Note: the PDK is modified. The flow below ran on IHP SG13G2 with a modified .lib file, in which the cells' delays, pin capacitances and power were randomly rescaled. The results are therefore not those of the original IHP SG13G2. The other PDK files (.lef, .gds, wire RC) are unchanged.

`src/rtl/seg_scan_driver.sv`:
```
// Time-multiplexed seven-segment scanner with double-buffered digit data.
// Each digit is selected for REFRESH_DIV cycles, the first of which is dark to avoid ghosting.
module seg_scan_driver #(
    parameter int NUM_DIGITS     = 4,
    parameter int REFRESH_DIV    = 50000,
    parameter bit SEG_ACTIVE_LOW = 1'b1,
    parameter bit AN_ACTIVE_LOW  = 1'b1
) (
    input  logic                    clk,
    input  logic                    rst_n,
    input  logic                    enable,
    input  logic                    load,
    input  logic [4*NUM_DIGITS-1:0] value_in,
    input  logic [NUM_DIGITS-1:0]   dp_in,
    input  logic [NUM_DIGITS-1:0]   blank_in,
    input  logic                    lz_suppress,
    output logic [6:0]              seg,
    output logic                    dp,
    output logic [NUM_DIGITS-1:0]   an,
    output logic                    frame_tick
);
    localparam int PW = (REFRESH_DIV > 1) ? $clog2(REFRESH_DIV) : 1;
    localparam int IW = (NUM_DIGITS > 1) ? $clog2(NUM_DIGITS) : 1;
    localparam logic [PW-1:0]         PRESC_LAST = PW'(REFRESH_DIV - 1);
    localparam logic [IW-1:0]         IDX_LAST   = IW'(NUM_DIGITS - 1);
    localparam logic [6:0]            SEG_OFF    = {7{SEG_ACTIVE_LOW}};
    localparam logic                  DP_OFF     = SEG_ACTIVE_LOW;
    localparam logic [NUM_DIGITS-1:0] AN_OFF     = {NUM_DIGITS{AN_ACTIVE_LOW}};

    typedef struct packed {
        logic [4*NUM_DIGITS-1:0] value;
        logic [NUM_DIGITS-1:0]   dp;
        logic [NUM_DIGITS-1:0]   blank;
    } frame_t;

    frame_t                  in_frame, shadow_q, shadow_d, active_q, active_d;
    logic [PW-1:0]           presc_q, presc_d;
    logic [IW-1:0]           idx_q, idx_d;
    logic                    pending_q, pending_d;
    logic                    en_q;
    logic [6:0]              seg_q, seg_d;
    logic                    dp_q, dp_d;
    logic [NUM_DIGITS-1:0]   an_q, an_d;
    logic                    tick_q, tick_d;
    logic                    presc_last, wrap, show, lz_dark, dark;
    logic [3:0]              cur_nibble;
    logic                    cur_dp, cur_blank;

    // Segment bits are {g,f,e,d,c,b,a}, active-high.
    function automatic logic [6:0] hex_to_seg(input logic [3:0] h);
        logic [6:0] s;
        unique case (h)
            4'h0: s = 7'h3F;
            4'h1: s = 7'h06;
            4'h2: s = 7'h5B;
            4'h3: s = 7'h4F;
            4'h4: s = 7'h66;
            4'h5: s = 7'h6D;
            4'h6: s = 7'h7D;
            4'h7: s = 7'h07;
            4'h8: s = 7'h7F;
            4'h9: s = 7'h67;
            4'hA: s = 7'h77;
            4'hB: s = 7'h7C;
            4'hC: s = 7'h39;
            4'hD: s = 7'h5E;
            4'hE: s = 7'h79;
            4'hF: s = 7'h71;
        endcase
        return s;
    endfunction

    assign in_frame   = '{value: value_in, dp: dp_in, blank: blank_in};
    assign presc_last = (presc_q == PRESC_LAST);
    assign wrap       = enable && presc_last && (idx_q == IDX_LAST);
    // A digit is lit only when the previous cycle was also enabled and no index change is due.
    assign show       = enable && en_q && !presc_last;
    assign cur_nibble = 4'(active_q.value >> {idx_q, 2'b00});
    assign cur_dp     = 1'(active_q.dp >> idx_q);
    assign cur_blank  = 1'(active_q.blank >> idx_q);
    assign lz_dark    = lz_suppress && (idx_q != '0) && ((active_q.value >> {idx_q, 2'b00}) == '0);
    assign dark       = cur_blank || lz_dark;

    // NOTE: every combinational output gets a default first, so no path can infer a latch.
    always_comb begin
        presc_d   = presc_q;
        idx_d     = idx_q;
        shadow_d  = shadow_q;
        active_d  = active_q;
        pending_d = pending_q;
        if (enable) begin
            if (presc_last) begin
                presc_d = '0;
                idx_d   = (idx_q == IDX_LAST) ? '0 : idx_q + IW'(1);
            end else begin
                presc_d = presc_q + PW'(1);
            end
            if (wrap) begin
                if (load) begin
                    shadow_d = in_frame;
                    active_d = in_frame;
                end else if (pending_q) begin
                    active_d = shadow_q;
                end
                pending_d = 1'b0;
            end else if (load) begin
                shadow_d  = in_frame;
                pending_d = 1'b1;
            end
        end else if (load) begin
            // Display is dark while disabled, so the active frame can be replaced directly.
            shadow_d  = in_frame;
            active_d  = in_frame;
            pending_d = 1'b0;
        end
    end

    always_comb begin
        seg_d  = SEG_OFF;
        dp_d   = DP_OFF;
        an_d   = AN_OFF;
        tick_d = wrap;
        if (show) begin
            an_d = (NUM_DIGITS'(1) << idx_q) ^ AN_OFF;
            if (!dark) begin
                seg_d = hex_to_seg(cur_nibble) ^ SEG_OFF;
                dp_d  = cur_dp ^ DP_OFF;
            end
        end
    end

    // NOTE: state is updated with non-blocking assignments so every register samples pre-edge values.
    always_ff @(posedge clk or negedge rst_n) begin
        if (!rst_n) begin
            presc_q   <= '0;
            idx_q     <= '0;
            shadow_q  <= '0;
            active_q  <= '0;
            pending_q <= 1'b0;
            en_q      <= 1'b1;
            seg_q     <= SEG_OFF;
            dp_q      <= DP_OFF;
            an_q      <= AN_OFF;
            tick_q    <= 1'b0;
        end else begin
            presc_q   <= presc_d;
            idx_q     <= idx_d;
            shadow_q  <= shadow_d;
            active_q  <= active_d;
            pending_q <= pending_d;
            en_q      <= enable;
            seg_q     <= seg_d;
            dp_q      <= dp_d;
            an_q      <= an_d;
            tick_q    <= tick_d;
        end
    end

    assign seg        = seg_q;
    assign dp         = dp_q;
    assign an         = an_q;
    assign frame_tick = tick_q;
endmodule
```
`config.mk`:
```
export PLATFORM = ihp-sg13g2
export DESIGN_NAME = seg_scan_driver
export DESIGN_NICKNAME = d
export VERILOG_FILES = /design/src/rtl/seg_scan_driver.sv
export SDC_FILE = /design/constraint.sdc
export NUM_CORES = 1
export LEC_CHECK = 0
export BUFFER_PORTS_ARGS = -buffer_cell sg13g2_buf_2
export CAP_MARGIN = 25
export CORE_UTILIZATION = 45
export CTS_BUF_LIST = sg13g2_buf_8 sg13g2_buf_16
export DETAILED_ROUTE_END_ITERATION = 16
export LIB_FILES = /design/modified/sg13g2_stdcell_typ_1p20V_25C.lib
export PLACE_DENSITY = 0.65
export SLEW_MARGIN = 20
export SYNTH_ARGS = -nofsm -noshare
export SYNTH_HDL_FRONTEND = slang
export SYNTH_SLANG_ARGS = --single-unit
```
`constraint.sdc`:
```
create_clock -name clk -period 1.5 [get_ports clk]
set_clock_uncertainty 0.1 [all_clocks]
set_input_delay 0.3 -clock clk [delete_from_list [all_inputs] [get_ports clk]]
set_output_delay 0.3 -clock clk [all_outputs]
set_load 0.02 [all_outputs]
```
`ihp-sg13g2_excerpts/config.mk`:
```
# Some lines of ihp-sg13g2/config.mk
# The design's config.mk overrides what is set with ?=.
export DONT_USE_CELLS += \
sg13g2_lgcp_1 \
sg13g2_sighold \
sg13g2_slgcp_1 \
sg13g2_dfrbp_2
export MIN_ROUTING_LAYER    ?= Metal2
export MAX_ROUTING_LAYER    ?= Metal5
```
`ihp-sg13g2_excerpts/tech.lef`:
```
# Some lines of ihp-sg13g2/lef/sg13g2_tech.lef
LAYER Metal1
  TYPE ROUTING ;
  DIRECTION HORIZONTAL ;
  PITCH 0.42 ;
  WIDTH 0.16 ;
END Metal1
LAYER Metal2
  TYPE ROUTING ;
  DIRECTION VERTICAL ;
  PITCH 0.48 ;
  WIDTH 0.20 ;
END Metal2
LAYER Metal3
  TYPE ROUTING ;
  DIRECTION HORIZONTAL ;
  PITCH 0.42 ;
  WIDTH 0.20 ;
END Metal3
LAYER Metal4
  TYPE ROUTING ;
  DIRECTION VERTICAL ;
  PITCH 0.48 ;
  WIDTH 0.20 ;
END Metal4
LAYER Metal5
  TYPE ROUTING ;
  DIRECTION HORIZONTAL ;
  PITCH 0.42 ;
  WIDTH 0.20 ;
END Metal5
# Some lines of ihp-sg13g2/lef/sg13g2_stdcell.lef
SITE CoreSite
  CLASS CORE ;
  SIZE 0.48 BY 3.78 ;
END CoreSite
```
`ihp-sg13g2_excerpts/setRC.tcl`:
```
# Some lines of ihp-sg13g2/setRC.tcl
# Resistance in kohm and capacitance in pF, per um of wire. Final timing uses extracted values instead.
set_layer_rc -layer Metal2 -resistance 2.53519E-03 -capacitance 1.69121E-04
set_layer_rc -layer Metal3 -resistance 1.54329E-03 -capacitance 1.82832E-04
set_layer_rc -layer Metal4 -resistance 6.31424E-04 -capacitance 1.66454E-04
set_layer_rc -layer Metal5 -resistance 6.84051E-04 -capacitance 8.57431E-05
set_wire_rc -signal -resistance 2.07259E-03 -capacitance 1.73072E-04
set_wire_rc -clock -resistance 2.48603E-03 -capacitance 1.44812E-04
```
`ihp-sg13g2_excerpts/modified/cells.lib`:
```
/* modified .lib (not the original values) */
/* Excerpt of the modified library that the flow read. It holds, for a selection of cell families,
   the type with the most total area after synthesis (run 1). It also covers part of the worst setup
   path after synthesis (run 1). Delay tables are given for some arcs of that path, cut to the rows
   and columns near its slews and loads. Where several tables fit an arc's edges, the slowest sets
   its delay; tables that set no delay on this path are left out. The other tables are samples, cut
   to their first index points. Everything else is left out. */
/* /design/modified/sg13g2_stdcell_typ_1p20V_25C.lib (modified) */
library (sg13g2_stdcell_typ_1p20V_25C) {
  delay_model : table_lookup;
  capacitive_load_unit (1,pf);
  leakage_power_unit : "1pW";
  time_unit : "1ns";
  voltage_unit : "1V";
  input_threshold_pct_fall : 50;
  input_threshold_pct_rise : 50;
  nom_voltage : 1.2;
  output_threshold_pct_fall : 50;
  output_threshold_pct_rise : 50;
  slew_lower_threshold_pct_fall : 20;
  slew_lower_threshold_pct_rise : 20;
  slew_upper_threshold_pct_fall : 80;
  slew_upper_threshold_pct_rise : 80;
  power_lut_template (POWER_7x7ds1) {
    variable_1 : input_transition_time;
    variable_2 : total_output_net_capacitance;
  }
  lu_table_template (TIMING_DELAY_7x7ds1) {
    variable_1 : input_net_transition;
    variable_2 : total_output_net_capacitance;
  }
  power_lut_template (passive_POWER_7x1ds1) {
    variable_1 : input_transition_time;
  }
  cell (sg13g2_a21oi_1) {
    area : 9.072;
    cell_leakage_power : 121.346;
    pin (Y) {
      direction : "output";
      function : "!((A1*A2)+B1)";
      max_capacitance : 0.3;
      timing () {
        related_pin : "A1";
        timing_sense : negative_unate;
        timing_type : combinational;
        cell_rise (TIMING_DELAY_7x7ds1) {
          index_1 ("0.0186, 0.0966");
          index_2 ("0.001, 0.0234");
          values ( \
            "0.0431574, 0.164407", \
            "0.066836, 0.194269" \
          );
        }
      }
    }
    pin (A1) {
      direction : "input";
      capacitance : 0.00274267;
    }
    pin (A2) {
      direction : "input";
      capacitance : 0.00277504;
    }
    pin (B1) {
      direction : "input";
      capacitance : 0.00261924;
    }
  }
  cell (sg13g2_and2_1) {
    area : 9.072;
    cell_leakage_power : 75.6855;
    pin (X) {
      direction : "output";
      function : "(A*B)";
      max_capacitance : 0.3;
      timing () {
        related_pin : "A";
        timing_sense : positive_unate;
        timing_type : combinational;
        cell_rise (TIMING_DELAY_7x7ds1) {
          index_1 ("0.0186, 0.0966, 0.174");
          index_2 ("0.001, 0.0234");
          values ( \
            "0.0411044, 0.0837508", \
            "0.0610621, 0.104312", \
            "0.0741588, 0.117921" \
          );
        }
      }
    }
    pin (A) {
      direction : "input";
      capacitance : 0.00236458;
    }
    pin (B) {
      direction : "input";
      capacitance : 0.00235859;
    }
  }
  cell (sg13g2_buf_2) {
    area : 9.072;
    pin (X) {
      direction : "output";
      function : "A";
      max_capacitance : 0.6;
      timing () {
        related_pin : "A";
        timing_sense : positive_unate;
        timing_type : combinational;
        cell_rise (TIMING_DELAY_7x7ds1) {
          index_1 ("0.0966, 0.174, 0.3294");
          index_2 ("0.0468, 0.078");
          values ( \
            "0.141662, 0.179258", \
            "0.163769, 0.201423", \
            "0.197557, 0.234598" \
          );
        }
        cell_fall (TIMING_DELAY_7x7ds1) {
          index_1 ("0.0186, 0.0966, 0.174");
          index_2 ("0.001, 0.0468");
          values ( \
            "0.052501, 0.105408", \
            "0.0837027, 0.137728", \
            "0.104217, 0.15988" \
          );
        }
      }
    }
    pin (A) {
      direction : "input";
      capacitance : 0.00314311;
    }
  }
  cell (sg13g2_buf_8) {
    area : 23.5872;
    cell_leakage_power : 394.833;
    pin (X) {
      direction : "output";
      function : "A";
      max_capacitance : 2.4;
    }
    pin (A) {
      direction : "input";
      capacitance : 0.0102789;
    }
  }
  cell (sg13g2_dfrbpq_1) {
    area : 48.9888;
    cell_leakage_power : 449.254;
    pin (Q) {
      direction : "output";
      function : "IQ";
      max_capacitance : 0.3;
      timing () {
        related_pin : "CLK";
        timing_sense : non_unate;
        timing_type : rising_edge;
        cell_rise (TIMING_DELAY_7x7ds1) {
          index_1 ("0.0186, 0.0966, 0.174");
          index_2 ("0.001, 0.0234, 0.039");
          values ( \
            "0.0953503, 0.135149, 0.161572", \
            "0.118269, 0.158418, 0.184912", \
            "0.133927, 0.174003, 0.200489" \
          );
        }
      }
    }
    pin (CLK) {
      direction : "input";
      capacitance : 0.00315744;
      internal_power () {
        rise_power (passive_POWER_7x1ds1) {
          index_1 ("0.0186, 0.0966");
          values ( \
            "0.00662808, 0.0063963" \
          );
        }
      }
    }
    pin (D) {
      direction : "input";
      capacitance : 0.00161837;
    }
    pin (RESET_B) {
      direction : "input";
      capacitance : 0.00579879;
    }
    ff (IQ,IQN) {
      clear : "RESET_B'";
      clocked_on : "CLK";
      next_state : "D";
    }
  }
  cell (sg13g2_inv_1) {
    area : 5.4432;
    cell_leakage_power : 41.5821;
    pin (Y) {
      direction : "output";
      function : "!(A)";
      max_capacitance : 0.3;
      timing () {
        related_pin : "A";
        timing_sense : negative_unate;
        timing_type : combinational;
        cell_rise (TIMING_DELAY_7x7ds1) {
          index_1 ("0.0186, 0.0966, 0.174");
          index_2 ("0.001, 0.0234, 0.039");
          values ( \
            "0.0224155, 0.0925376, 0.139669", \
            "0.0434184, 0.138843, 0.187853", \
            "0.0539106, 0.175523, 0.230248" \
          );
        }
      }
    }
    pin (A) {
      direction : "input";
      capacitance : 0.0028101;
    }
  }
  cell (sg13g2_mux2_1) {
    area : 18.144;
    cell_leakage_power : 150.267;
    pin (X) {
      direction : "output";
      function : "(!S*A0)+(S*A1)";
      max_capacitance : 0.3;
      timing () {
        related_pin : "A1";
        timing_sense : positive_unate;
        timing_type : combinational;
        cell_fall (TIMING_DELAY_7x7ds1) {
          index_1 ("0.0186, 0.0966");
          index_2 ("0.001, 0.0234, 0.039");
          values ( \
            "0.104753, 0.185509, 0.226028", \
            "0.138969, 0.220792, 0.261521" \
          );
        }
      }
      timing () {
        related_pin : "S";
        timing_sense : negative_unate;
        timing_type : combinational;
        when : "(A0 * !A1)";
        cell_fall (TIMING_DELAY_7x7ds1) {
          index_1 ("0.0966, 0.174");
          index_2 ("0.001, 0.0234");
          values ( \
            "0.185751, 0.257037", \
            "0.208727, 0.279885" \
          );
        }
      }
      internal_power () {
        related_pin : "S";
        rise_power (POWER_7x7ds1) {
          index_1 ("0.0186, 0.0966, 0.174");
          index_2 ("0.001, 0.0234");
          values ( \
            "0.00490146, 0.00510698", \
            "0.00485213, 0.00504723", \
            "0.00483528, 0.00499215" \
          );
        }
      }
    }
    pin (A0) {
      direction : "input";
      capacitance : 0.00311422;
    }
    pin (A1) {
      direction : "input";
      capacitance : 0.00323076;
    }
    pin (S) {
      direction : "input";
      capacitance : 0.00565635;
    }
  }
  cell (sg13g2_nand2_1) {
    area : 7.2576;
    cell_leakage_power : 51.1847;
    pin (Y) {
      direction : "output";
      function : "!(A*B)";
      max_capacitance : 0.3;
      timing () {
        related_pin : "A";
        timing_sense : negative_unate;
        timing_type : combinational;
        cell_rise (TIMING_DELAY_7x7ds1) {
          index_1 ("0.0186, 0.0966");
          index_2 ("0.001, 0.0234");
          values ( \
            "0.01772, 0.067751", \
            "0.0340904, 0.10102" \
          );
        }
      }
    }
    pin (A) {
      direction : "input";
      capacitance : 0.00251076;
    }
    pin (B) {
      direction : "input";
      capacitance : 0.00259096;
    }
  }
  cell (sg13g2_nor2_1) {
    area : 7.2576;
    cell_leakage_power : 67.9973;
    pin (Y) {
      direction : "output";
      function : "!(A+B)";
      max_capacitance : 0.3;
      timing () {
        related_pin : "B";
        timing_sense : negative_unate;
        timing_type : combinational;
        cell_rise (TIMING_DELAY_7x7ds1) {
          index_1 ("0.0186, 0.0966");
          index_2 ("0.0234, 0.039, 0.0648");
          values ( \
            "0.107446, 0.165105, 0.259957", \
            "0.13004, 0.187764, 0.282981" \
          );
        }
      }
    }
    pin (A) {
      direction : "input";
      capacitance : 0.00352719;
    }
    pin (B) {
      direction : "input";
      capacitance : 0.00338611;
    }
  }
  cell (sg13g2_o21ai_1) {
    area : 9.072;
    cell_leakage_power : 132.972;
    pin (Y) {
      direction : "output";
      function : "!((A1+A2)*B1)";
      max_capacitance : 0.3;
      timing () {
        related_pin : "A1";
        timing_sense : negative_unate;
        timing_type : combinational;
        cell_rise (TIMING_DELAY_7x7ds1) {
          index_1 ("0.0186, 0.0966");
          index_2 ("0.001, 0.0234, 0.039");
          values ( \
            "0.043447, 0.145358, 0.21514", \
            "0.0619764, 0.166421, 0.236387" \
          );
        }
      }
    }
    pin (A1) {
      direction : "input";
      capacitance : 0.00411329;
    }
    pin (A2) {
      direction : "input";
      capacitance : 0.00407553;
    }
    pin (B1) {
      direction : "input";
      capacitance : 0.00391575;
    }
  }
  cell (sg13g2_or2_1) {
    area : 9.072;
    cell_leakage_power : 73.5328;
    pin (X) {
      direction : "output";
      function : "(A+B)";
      max_capacitance : 0.3;
      timing () {
        related_pin : "A";
        timing_sense : positive_unate;
        timing_type : combinational;
        cell_rise (TIMING_DELAY_7x7ds1) {
          index_1 ("0.0186, 0.0966, 0.174");
          index_2 ("0.001, 0.0234, 0.039");
          values ( \
            "0.055803, 0.121118, 0.164116", \
            "0.0925951, 0.158428, 0.201479", \
            "0.116322, 0.183015, 0.226026" \
          );
        }
      }
    }
    pin (A) {
      direction : "input";
      capacitance : 0.0025675;
    }
    pin (B) {
      direction : "input";
      capacitance : 0.002389;
    }
  }
  cell (sg13g2_xor2_1) {
    area : 14.5152;
    cell_leakage_power : 125.676;
    pin (X) {
      direction : "output";
      function : "(A^B)";
      max_capacitance : 0.3;
      timing () {
        related_pin : "A";
        timing_sense : non_unate;
        timing_type : combinational;
        cell_rise (TIMING_DELAY_7x7ds1) {
          index_1 ("0.0186, 0.0966, 0.174");
          index_2 ("0.001, 0.0234, 0.039");
          values ( \
            "0.0346485, 0.112494, 0.165809", \
            "0.0515304, 0.132023, 0.185512", \
            "0.0618615, 0.148462, 0.202399" \
          );
        }
      }
      internal_power () {
        related_pin : "B";
        rise_power (POWER_7x7ds1) {
          index_1 ("0.0186, 0.0966, 0.174");
          index_2 ("0.001, 0.0234, 0.039");
          values ( \
            "0.00452715, 0.00426039, 0.00412248", \
            "0.00408318, 0.00404781, 0.0039587", \
            "0.00398401, 0.00399751, 0.00393211" \
          );
        }
      }
    }
    pin (A) {
      direction : "input";
      capacitance : 0.00471112;
    }
    pin (B) {
      direction : "input";
      capacitance : 0.0042112;
    }
  }
}
```
# results with the modified .lib
# Use of the excerpt's cells after synthesis (run 1)

Cells by type:

| cell             | number | area (µm²) |
|---|---|---|
| dfrbpq_1         | 81     | 3968.1 |
| mux2_1           | 73     | 1324.5 |
| xor2_1           | 10     | 145.2 |
| buf_8            | 5      | 117.9 |
| nor2_1           | 15     | 108.9 |
| nand2_1          | 14     | 101.6 |
| inv_1            | 17     | 92.5 |
| a21oi_1          | 7      | 63.5 |
| and2_1           | 6      | 54.4 |
| buf_2            | 4      | 36.3 |
| o21ai_1          | 4      | 36.3 |
| or2_1            | 2      | 18.1 |
| other types (16) | 63     | 870.9 |
| total            | 301    | 6938.2 |

# Worst setup path after synthesis (run 1), arc by arc

No wires, ideal clock.

Kind: input to register
Input arrival: 0.3000 ns

Arc by arc:

| cell   | pins    | transitions  | slew at the input (ns) | load (pF) | cell delay (ns) |
|---|---|---|---|---|---|
| buf_2  | A to X  | fall to fall | 0.0000                 | 0.0449    | 0.0955 |
| nor2_1 | B to Y  | fall to rise | 0.0679                 | 0.0292    | 0.1433 |
| buf_2  | A to X  | rise to rise | 0.1632                 | 0.0571    | 0.1731 |
| mux2_1 | S to X  | rise to fall | 0.1083                 | 0.0032    | 0.1962 |
| mux2_1 | A1 to X | fall to fall | 0.0386                 | 0.0016    | 0.1158 |

Arrival: 1.0238 ns
Data required time: 1.3250 ns
Path slack: 0.3012 ns

# results with the modified .lib
==> results.sh, run 1 <==
export IMPL_grt_overflow=0
export IMPL_cts_path_max_buffers=2
export IMPL_reg2reg_slack_ns=0.24
export IMPL_antenna_found_initial=0
export IMPL_grt_pass1_vias=2666
export IMPL_fmax_mhz=791
export IMPL_grt_busiest_layer="Metal2"
export IMPL_final_nets=413
export IMPL_io_buffer_count=41
export IMPL_power_total_mw=4.24
export IMPL_grt_pass1_wl_um=16900
export IMPL_synth_net_count=330
export IMPL_clkLatencyLatePin_ns=0.27
export IMPL_clock_sinks=81
export IMPL_drc=0
export IMPL_wl_per_cell_um=25.6
export IMPL_vdd_drop_max_uv=4350
export IMPL_hold_path_class="flip-flop to flip-flop"
export IMPL_cts_tree="done"
export IMPL_critPathLaunch="presc_q[0]"
export IMPL_diodes=0
export IMPL_drv_fanout=1
export IMPL_power_per_cell_area_mw_per_mm2=514
export IMPL_synth_warnings=1
export IMPL_arrival_ns=1.36
export IMPL_p_comb_share_pct=10.6
export IMPL_min_to="presc_q[3]"
export IMPL_synth_most_common_cell="dfrbpq_1"
export IMPL_p_clk_share_pct=39.8
export IMPL_core_mm2=0.0150
export IMPL_slew_violations=0
export IMPL_cpPeakStageDelay_ns=0.20
export IMPL_cp_start_kind="flip-flop"
export IMPL_fin_crit_ns=1.26
export IMPL_worst_r2r_startpoint="presc_q[0]"
export IMPL_netlist_instances=301
export IMPL_status="finished with violations"
export IMPL_htreeDepth=4
export IMPL_vias=2444
export IMPL_swShare_pct=28.1
export IMPL_synth_avg_cell_area_um2=23.1
export IMPL_timing_final_hold_violations=0
export IMPL_grt_use_metal3_pct=8.88
export IMPL_min_from="presc_q[3]"
export IMPL_rows=32
export IMPL_synth_area_leaders="dfrbpq_1 (57%), mux2_1 (19%), mux4_1 (3.3%), xor2_1 (2.1%), xnor2_1 (1.9%)"
export IMPL_cts_resized=0
export IMPL_netlist_top_cells_count="dfrbpq_1 (81), mux2_1 (73), inv_1 (17)"
export IMPL_violations="fanout limit"
export IMPL_p_leak_nw=288
export IMPL_dr_pass1_iters=4
export IMPL_hold_slack_ns=0.0640
export IMPL_grt_max_degree=17
export IMPL_fillers=772
export IMPL_multiInputGateArea_mm2=0.00268
export IMPL_postCtsSetupRepairBufs=0
export IMPL_yosys_register_bits=81
export IMPL_p_int_mw=3.05
export IMPL_worst_pin_slew_ns=0.247
export IMPL_avgViaCountPerCell=6.16
export IMPL_die_h_um=159
export IMPL_crit_fanout=7
export IMPL_seqPwrFrac_pct=49.6
export IMPL_routed_wirelength_um=10200
export IMPL_die_area_mm2=0.0253
export IMPL_yosysTopAreaCell="dfrbpq_1"
export IMPL_path_class="flip-flop to flip-flop"
export IMPL_drive_above_1_share_pct=16.6
export IMPL_crit_path_top_delay_cell="mux2_1"
export IMPL_p_sw_mw=1.19
export IMPL_gp_congestion=0.468
export IMPL_synth_area_mm2=0.00694
export IMPL_die_x_um=159
export IMPL_cp_required_ns=1.60
export IMPL_synthFlopType="dfrbpq_1"
export IMPL_tapCellCount=0
export IMPL_rr_worst_depth=7
export IMPL_initial_core_util_pct=46.3
export IMPL_gr_usage_metal2_pct=15.1
export IMPL_cts_hold_buf=0
export IMPL_cts_buffers=17
export IMPL_hpwl_um=7690
export IMPL_ant_nets=0
export IMPL_track_usage_pct=5.81
export IMPL_synth_top_area_share_pct=57.2
export IMPL_rsz0062_at_grt="false"
export IMPL_fin_crit_sh_pct=84.3
export IMPL_tns_ns=0
export IMPL_setup_viol_count_final=0
export IMPL_gr_usage_metal4_pct=0
export IMPL_worstReg2RegEnd="active_q[22]"
export IMPL_path_clk_slew_ns=0.02
export IMPL_drt_iter0_drc=145
export IMPL_setup_worst_path_end_class="flip-flop"
export IMPL_synth_seq_area_share_pct=57.2
export IMPL_area_delta_synth_final_pct=18.7
export IMPL_slew_headroom_pct=90.2
export IMPL_maxCapViolCount=0
export IMPL_cts_root_buf="buf_8"
export IMPL_hold_depth=1
export IMPL_ff_latch_area_mm2=0.00397
export IMPL_path_cells="nor2b_1, nand4_1, nor2_1, a21o_1, buf_4, buf_1, mux2_1"
export IMPL_ys_types=28
export IMPL_io_pins=42
==> per-stage QoR <==
stage / cells / worst slack [ns] / util, % / area, um^2
2_1_floorplan: 301 / 0.301 / - / 6940
3_3_place_gp: 365 / 0.274 / 49.5 / 7410
3_5_place_dp: 365 / 0.271 / 49.5 / 7410
4_1_cts: 397 / 0.223 / 55.0 / 8240
5_1_grt: 397 / 0.137 / 55.0 / 8240
6_report: 397 / 0.236 / 55.0 / 8240
==> layout by cell type (no fill, tap or decap) <==
cell type,instances
a21o_1,2
a21oi_1,7
a221oi_1,4
a22oi_1,1
and2_1,6
and3_1,2
and4_1,2
buf_1,28
buf_16,16
buf_2,47
buf_4,1
buf_8,2
dfrbpq_1,81
inv_1,32
mux2_1,73
mux4_1,6
nand2_1,14
nand2b_1,3
nand3_1,7
nand4_1,5
nor2_1,15
nor2b_1,7
nor3_1,7
nor4_1,3
o21ai_1,4
or2_1,2
or4_1,1
xnor2_1,9
xor2_1,10
==> registers in the layout (all words and copies together), names as in the netlist <==
name,cells
active_q,24
an,4
dp,1
en_q,1
frame_tick,1
idx_q,2
pending_q,1
presc_q,16
seg,7
shadow_q,24
==> cells by family after synthesis <==
| family | count (synthesis) | share of synthesized area [%] |
|---|---|---|
| xor gates and xnor gates | 19 | 3.97 |
| buffers and inverters | 30 | 4.18 |
| AOI/OAI and AO/OA | 18 | 2.80 |
| DFF | 81 | 57.2 |
| and+or+nand+nor | 74 | 9.47 |
| muxes | 79 | 22.4 |
==> power by group through the flow <==
stage / Combinational [mW] / Clock (mW) / Sequential (mW)
2_1_floorplan: 0.318 / 0 / 2.06
6_report: 0.448 / 1.69 / 2.10
3_5_place_dp: 0.445 / 0 / 2.11
4_1_cts: 0.452 / 1.72 / 2.10
3_3_place_gp: 0.433 / 0 / 2.11
5_1_grt: 0.507 / 1.82 / 2.13
==> critical path, delay by kind of cell (launching register included) <==
kind,cells,cell delay [ns]
simple gates,3,0.35
flops,1,0.15
buf+inv,2,0.25
compound gates,1,0.14
mux,1,0.20
==> worst max-delay path by stage <==
stage	endpoint	slack, ns	depth (start not counted)
4_1_cts	active_q[22]	0.22	7
2_1_floorplan	active_q[10]	0.30	5
3_5_place_dp	active_q[22]	0.27	7
3_3_place_gp	active_q[20]	0.27	7
6_report	active_q[22]	0.24	7
5_1_grt	active_q[19]	0.14	7
==> area by class of cell <==
cell class | count | share of cell area [%]
repair buffers | 77 | 8.10
inverters | 17 | 1.12
clock buffers | 17 | 9.09
multi-input cells | 190 | 32.5
flip-flops and latches | 81 | 48.2
clock inverters | 15 | 0.991
==> layer usage <==
metal | routed length (um) | vias up
Metal5 | 0 | -
Metal4 | 186 | 0
Metal3 | 4530 | 33
Metal2 | 5460 | 1099
Metal1 | - | 1312
Power figures use the tool's default switching activity.
==> run 2: changes to the inputs <==
==> constraint.sdc (replaced) <==
create_clock -name clk -period 1.2 [get_ports clk]
set_clock_uncertainty 0.1 [all_clocks]
set_input_delay 0.24 -clock clk [delete_from_list [all_inputs] [get_ports clk]]
set_output_delay 0.24 -clock clk [all_outputs]
set_load 0.02 [all_outputs]
# results with the modified .lib
==> results.sh, run 2 (synthesized netlist as in run 1, its figures left out) <==
export IMPL_cts_buffers=17
export IMPL_htreeDepth=4
export IMPL_hpwl_um=7820
export IMPL_drc=0
export IMPL_avgViaCountPerCell=6.15
export IMPL_hold_depth=3
export IMPL_hold_slack_ns=0.0399
export IMPL_hold_path_class="input pin to flip-flop"
export IMPL_slew_headroom_pct=91.5
export IMPL_reg_top3="active_q x24, shadow_q x24, presc_q x16"
export IMPL_tns_ns=0
export IMPL_grt_pass1_vias=2667
export IMPL_track_usage_pct=5.91
export IMPL_die_h_um=159
export IMPL_cts_path_max_buffers=2
export IMPL_fin_util_pct=55.9
export IMPL_path_cells="buf_4, mux4_1, buf_1, nor2_1, mux2_1, a221oi_1"
export IMPL_initial_core_util_pct=46.3
export IMPL_fmax_mhz=888
export IMPL_io_pins=42
export IMPL_worst_r2r_startpoint="idx_q[1]"
export IMPL_wl_per_cell_um=25.9
export IMPL_vias=2471
export IMPL_maxCapViolCount=0
export IMPL_crit_path_top_delay_cell="mux4_1"
export IMPL_status="finished with violations"
export IMPL_routed_wirelength_um=10400
export IMPL_dr_pass1_iters=4
export IMPL_cp_start_kind="flip-flop"
export IMPL_p_clk_share_pct=39.8
export IMPL_diodes=0
export IMPL_power_per_cell_area_mw_per_mm2=635
export IMPL_ff_latch_area_mm2=0.00397
export IMPL_rsz0062_at_grt="false"
export IMPL_arrival_ns=1.21
export IMPL_setup_worst_path_end_class="flip-flop"
export IMPL_grt_max_degree=17
export IMPL_drv_fanout=1
export IMPL_reg2reg_slack_ns=0.07
export IMPL_grt_overflow=0
export IMPL_path_clk_slew_ns=0.02
export IMPL_fin_crit_sh_pct=93.8
export IMPL_path_class="flip-flop to flip-flop"
export IMPL_antenna_found_initial=0
export IMPL_grt_pass1_wl_um=17000
export IMPL_multiInputGateArea_mm2=0.00268
export IMPL_fillers=792
export IMPL_tapCellCount=0
export IMPL_mostFrequentLayoutCells="dfrbpq_1 (81), mux2_1 (73), buf_2 (49), inv_1 (32), buf_1 (24)"
export IMPL_crit_fanout=8
export IMPL_dpl_cell_area_mm2=0.00753
export IMPL_drt_iter0_drc=157
export IMPL_dp_slack_ns=0.0535
export IMPL_core_mm2=0.0150
export IMPL_p_sw_mw=1.50
export IMPL_setup_ws_ns=0.0742
export IMPL_final_common_cell="dfrbpq_1"
export IMPL_die_area_mm2=0.0253
export IMPL_postCtsSetupRepairBufs=0
export IMPL_final_nets=418
export IMPL_clock_sinks=81
export IMPL_fin_crit_ns=1.13
export IMPL_clkLatencyLatePin_ns=0.27
export IMPL_die_x_um=159
export IMPL_area_delta_synth_final_pct=20.6
export IMPL_rr_worst_depth=6
export IMPL_drive_above_1_share_pct=18.7
export IMPL_cp_required_ns=1.29
export IMPL_setup_viol_count_final=0
export IMPL_fin_area_mm2=0.00837
export IMPL_violations="fanout limit"
export IMPL_seqPwrFrac_pct=49.4
export IMPL_timing_final_hold_violations=0
export IMPL_cp_num_buf_inv=2
export IMPL_io_buffer_count=41
export IMPL_slew_violations=0
export IMPL_cts_tree="done"
export IMPL_min_from="enable"
export IMPL_worst_pin_slew_ns=0.213
export IMPL_p_leak_nw=283
export IMPL_ant_nets=0
export IMPL_swShare_pct=28.2
export IMPL_cts_hold_buf=0
export IMPL_gp_congestion=0.470
export IMPL_worstReg2RegEnd="seg[2]"
export IMPL_crit_family="multiplexers"
export IMPL_vdd_drop_max_uv=8580
export IMPL_rows=32
export IMPL_p_comb_share_pct=10.8
export IMPL_cts_root_buf="buf_8"
export IMPL_min_to="pending_q"
export IMPL_cpPeakStageDelay_ns=0.27
export IMPL_p_int_mw=3.82
run 2: worst max-delay path by stage:
stage / start / end / slack [ns] / cells past startpoint
global placement: enable / active_q[8] / 0.07 / 7
global route: idx_q[0] / seg[2] / 0.009 / 6
detailed placement: idx_q[1] / seg[2] / 0.05 / 5
finish: idx_q[1] / seg[2] / 0.07 / 6
CTS: idx_q[1] / seg[2] / 0.05 / 5
floorplan: load / active_q[10] / 0.06 / 5
run 2: stage by stage:
step / instances / power (mW)
6_report: 402 / 5.32
5_1_grt: 402 / 5.58
4_1_cts: 402 / 5.37
3_5_place_dp: 370 / 3.22
3_3_place_gp: 370 / 3.19
2_1_floorplan: 301 / 2.98
run 2: final cells by class:
cell class | count | share of cell area [%]
Clock buffer | 17 | 8.96
Clock inverter | 15 | 0.976
Inverter | 17 | 1.11
Multi-Input combinational cell | 190 | 32.0
Sequential cell | 81 | 47.4
Timing Repair Buffer | 82 | 9.50
run 2: repair_timing:
item | in CTS | in global routing
resized for setup | 0 | 1
hold endpoints to repair | 0 | 0
endpoints found under the setup margin | 0 | 2
run 2: power groups by stage:
stage	combinational (mW)	sequential [mW]	clock (mW)
after detailed placement	0.575	2.64	0
after floorplan	0.398	2.58	0
final	0.574	2.63	2.12
after global placement	0.550	2.64	0
after CTS	0.579	2.63	2.16
after global routing	0.649	2.66	2.27
run 2: worst min-delay path, stage by stage:
cell	delay [ns]
buf_2	0.08
nand2_1	0.03
a22oi_1	0.04
run 2: routing by layer:
| layer | part of all wire (%) | wire length, um | GRT usage [%] | up-vias |
|---|---|---|---|---|
| Metal2 | 53 | 5510 | 14.9 | 1112 |
| Metal1 | - | - | - | 1319 |
| Metal3 | 45 | 4670 | 9.35 | 40 |
| Metal5 | 0 | 0 | 0 | - |
| Metal4 | 2.2 | 229 | 0 | 0 |
==> run 3: changes to the inputs <==
==> constraint.sdc (replaced) <==
create_clock -name clk -period 1.1 [get_ports clk]
set_clock_uncertainty 0.1 [all_clocks]
set_input_delay 0.22 -clock clk [delete_from_list [all_inputs] [get_ports clk]]
set_output_delay 0.22 -clock clk [all_outputs]
set_load 0.02 [all_outputs]
# results with the modified .lib
==> results.sh, run 3 (synthesized netlist as in run 1, its figures left out) <==
export IMPL_status="finished with violations"
export IMPL_violations="fanout limit"
export IMPL_io_pins=42
export IMPL_rsz0062_at_grt="true"
export IMPL_grt_pass1_wl_um=17400
export IMPL_dp_slack_ns=-0.00122
export IMPL_cts_buffers=17
export IMPL_area_delta_synth_final_pct=25.1
export IMPL_gp_congestion=0.475
export IMPL_hold_slack_ns=0.0226
export IMPL_crit_fanout=5
export IMPL_grt_pass1_vias=2761
export IMPL_fin_crit_sh_pct=95.7
export IMPL_rows=32
export IMPL_routed_wirelength_um=11000
export IMPL_die_area_mm2=0.0253
export IMPL_io_buffer_count=41
export IMPL_setup_ws_ns=0.0471
export IMPL_hold_path_class="input pin to flip-flop"
export IMPL_timing_final_hold_violations=0
export IMPL_worst_pin_slew_ns=0.237
export IMPL_final_common_cell="dfrbpq_1"
export IMPL_drt_iter0_drc=144
export IMPL_hpwl_um=8110
export IMPL_p_leak_nw=277
export IMPL_grt_max_degree=17
export IMPL_tapCellCount=0
export IMPL_final_nets=439
export IMPL_fin_crit_ns=1.05
export IMPL_cts_hold_buf=0
export IMPL_maxCapViolCount=0
export IMPL_slew_headroom_pct=90.5
export IMPL_die_x_um=159
export IMPL_fin_util_pct=58.0
export IMPL_reg_top3="active_q x24, shadow_q x24, presc_q x16"
export IMPL_worstReg2RegEnd="seg[4]"
export IMPL_clock_sinks=81
export IMPL_mostFrequentLayoutCells="dfrbpq_1 (77), mux2_1 (73), buf_2 (53), buf_1 (38), inv_1 (31)"
export IMPL_cts_path_max_buffers=2
export IMPL_cp_required_ns=1.20
export IMPL_track_usage_pct=6.04
export IMPL_tns_ns=0
export IMPL_setup_viol_count_final=0
export IMPL_diodes=0
export IMPL_fmax_mhz=950
export IMPL_path_class="flip-flop to flip-flop"
export IMPL_ant_nets=0
export IMPL_core_mm2=0.0150
export IMPL_cts_tree="done"
export IMPL_die_h_um=159
export IMPL_reg2reg_slack_ns=0.05
export IMPL_setup_worst_path_end_class="flip-flop"
export IMPL_arrival_ns=1.15
export IMPL_drive_above_1_share_pct=21.3
export IMPL_dr_pass1_iters=4
export IMPL_wl_per_cell_um=26.0
export IMPL_endpoint="seg[4]"
export IMPL_initial_core_util_pct=46.3
export IMPL_vdd_drop_max_uv=9370
export IMPL_clkLatencyLatePin_ns=0.27
export IMPL_dp_cells=378
export IMPL_path_clk_slew_ns=0.02
export IMPL_vias=2559
export IMPL_rr_worst_depth=6
export IMPL_antenna_found_initial=0
export IMPL_wl_metal2_um=5810
export IMPL_critPathLaunch="idx_q[1]"
export IMPL_htreeDepth=4
export IMPL_drv_fanout=1
export IMPL_min_from="blank_in[3]"
export IMPL_slew_violations=0
export IMPL_grt_overflow=0
export IMPL_drc=0
export IMPL_cts_root_buf="buf_8"
export IMPL_cp_start_kind="flip-flop"
export IMPL_route_metal3_wl_um=4900
export IMPL_dr_wl_metal4_um=290
export IMPL_worst_r2r_startpoint="idx_q[1]"
export IMPL_fin_cells=423
export IMPL_power_per_cell_area_mw_per_mm2=680
export IMPL_avgViaCountPerCell=6.05
run 3: worst max-delay path: stages (launching register included):
cell and delay [ns]:
dfrbpq_2 0.13, mux4_1 0.23, or2_1 0.10, nor4_2 0.02, or4_1 0.23, buf_2 0.10, nor3_1 0.07
run 3: per-stage QoR:
stage / power (mW) / instance area (um^2)
floorplan: 3.25 / 6940
global placement: 3.51 / 7650
detailed placement: 3.54 / 7670
CTS: 5.88 / 8500
global route: 6.21 / 8680
finish: 5.90 / 8680
run 3: area by class of cell:
cell class                      count  area (um^2)
Multi-Input combinational cell    190         2700
Sequential cell                    81         3980
Clock inverter                     15         81.6
Inverter                           17         94.3
Clock buffer                       17          749
Timing Repair Buffer              103         1080
Fill cell                         761         6300
run 3: per-layer routing:
| metal | vias to the layer above | share of wire [%] | track usage (%) |
|---|---|---|---|
| Metal1 | 1365 | - | - |
| Metal2 | 1153 | 53 | 14.8 |
| Metal3 | 41 | 45 | 9.94 |
| Metal4 | 0 | 2.6 | 0 |
| Metal5 | - | 0 | 0 |
run 3: worst min path at each step:
stage / to / slack (ns) / depth (start not counted)
floorplan: presc_q[3] / 0.05 / 1
global placement: presc_q[3] / 0.06 / 1
detailed placement: presc_q[3] / 0.06 / 1
CTS: shadow_q[0] / 0.01 / 2
global route: shadow_q[3] / 0.009 / 2
finish: shadow_q[3] / 0.02 / 2
run 3: report_power, final:
group	internal [mW]	total, mW	switching, mW
Sequential	2.68	2.85	0.171
Combinational	0.310	0.742	0.431
Clock	1.22	2.31	1.08
run 3: repair_timing:
| action | in CTS | in global routing |
|---|---|---|
| gates resized for setup | 0 | 12 |
| setup buffers | 0 | 13 |
| endpoints found under the setup margin | 0 | 28 |
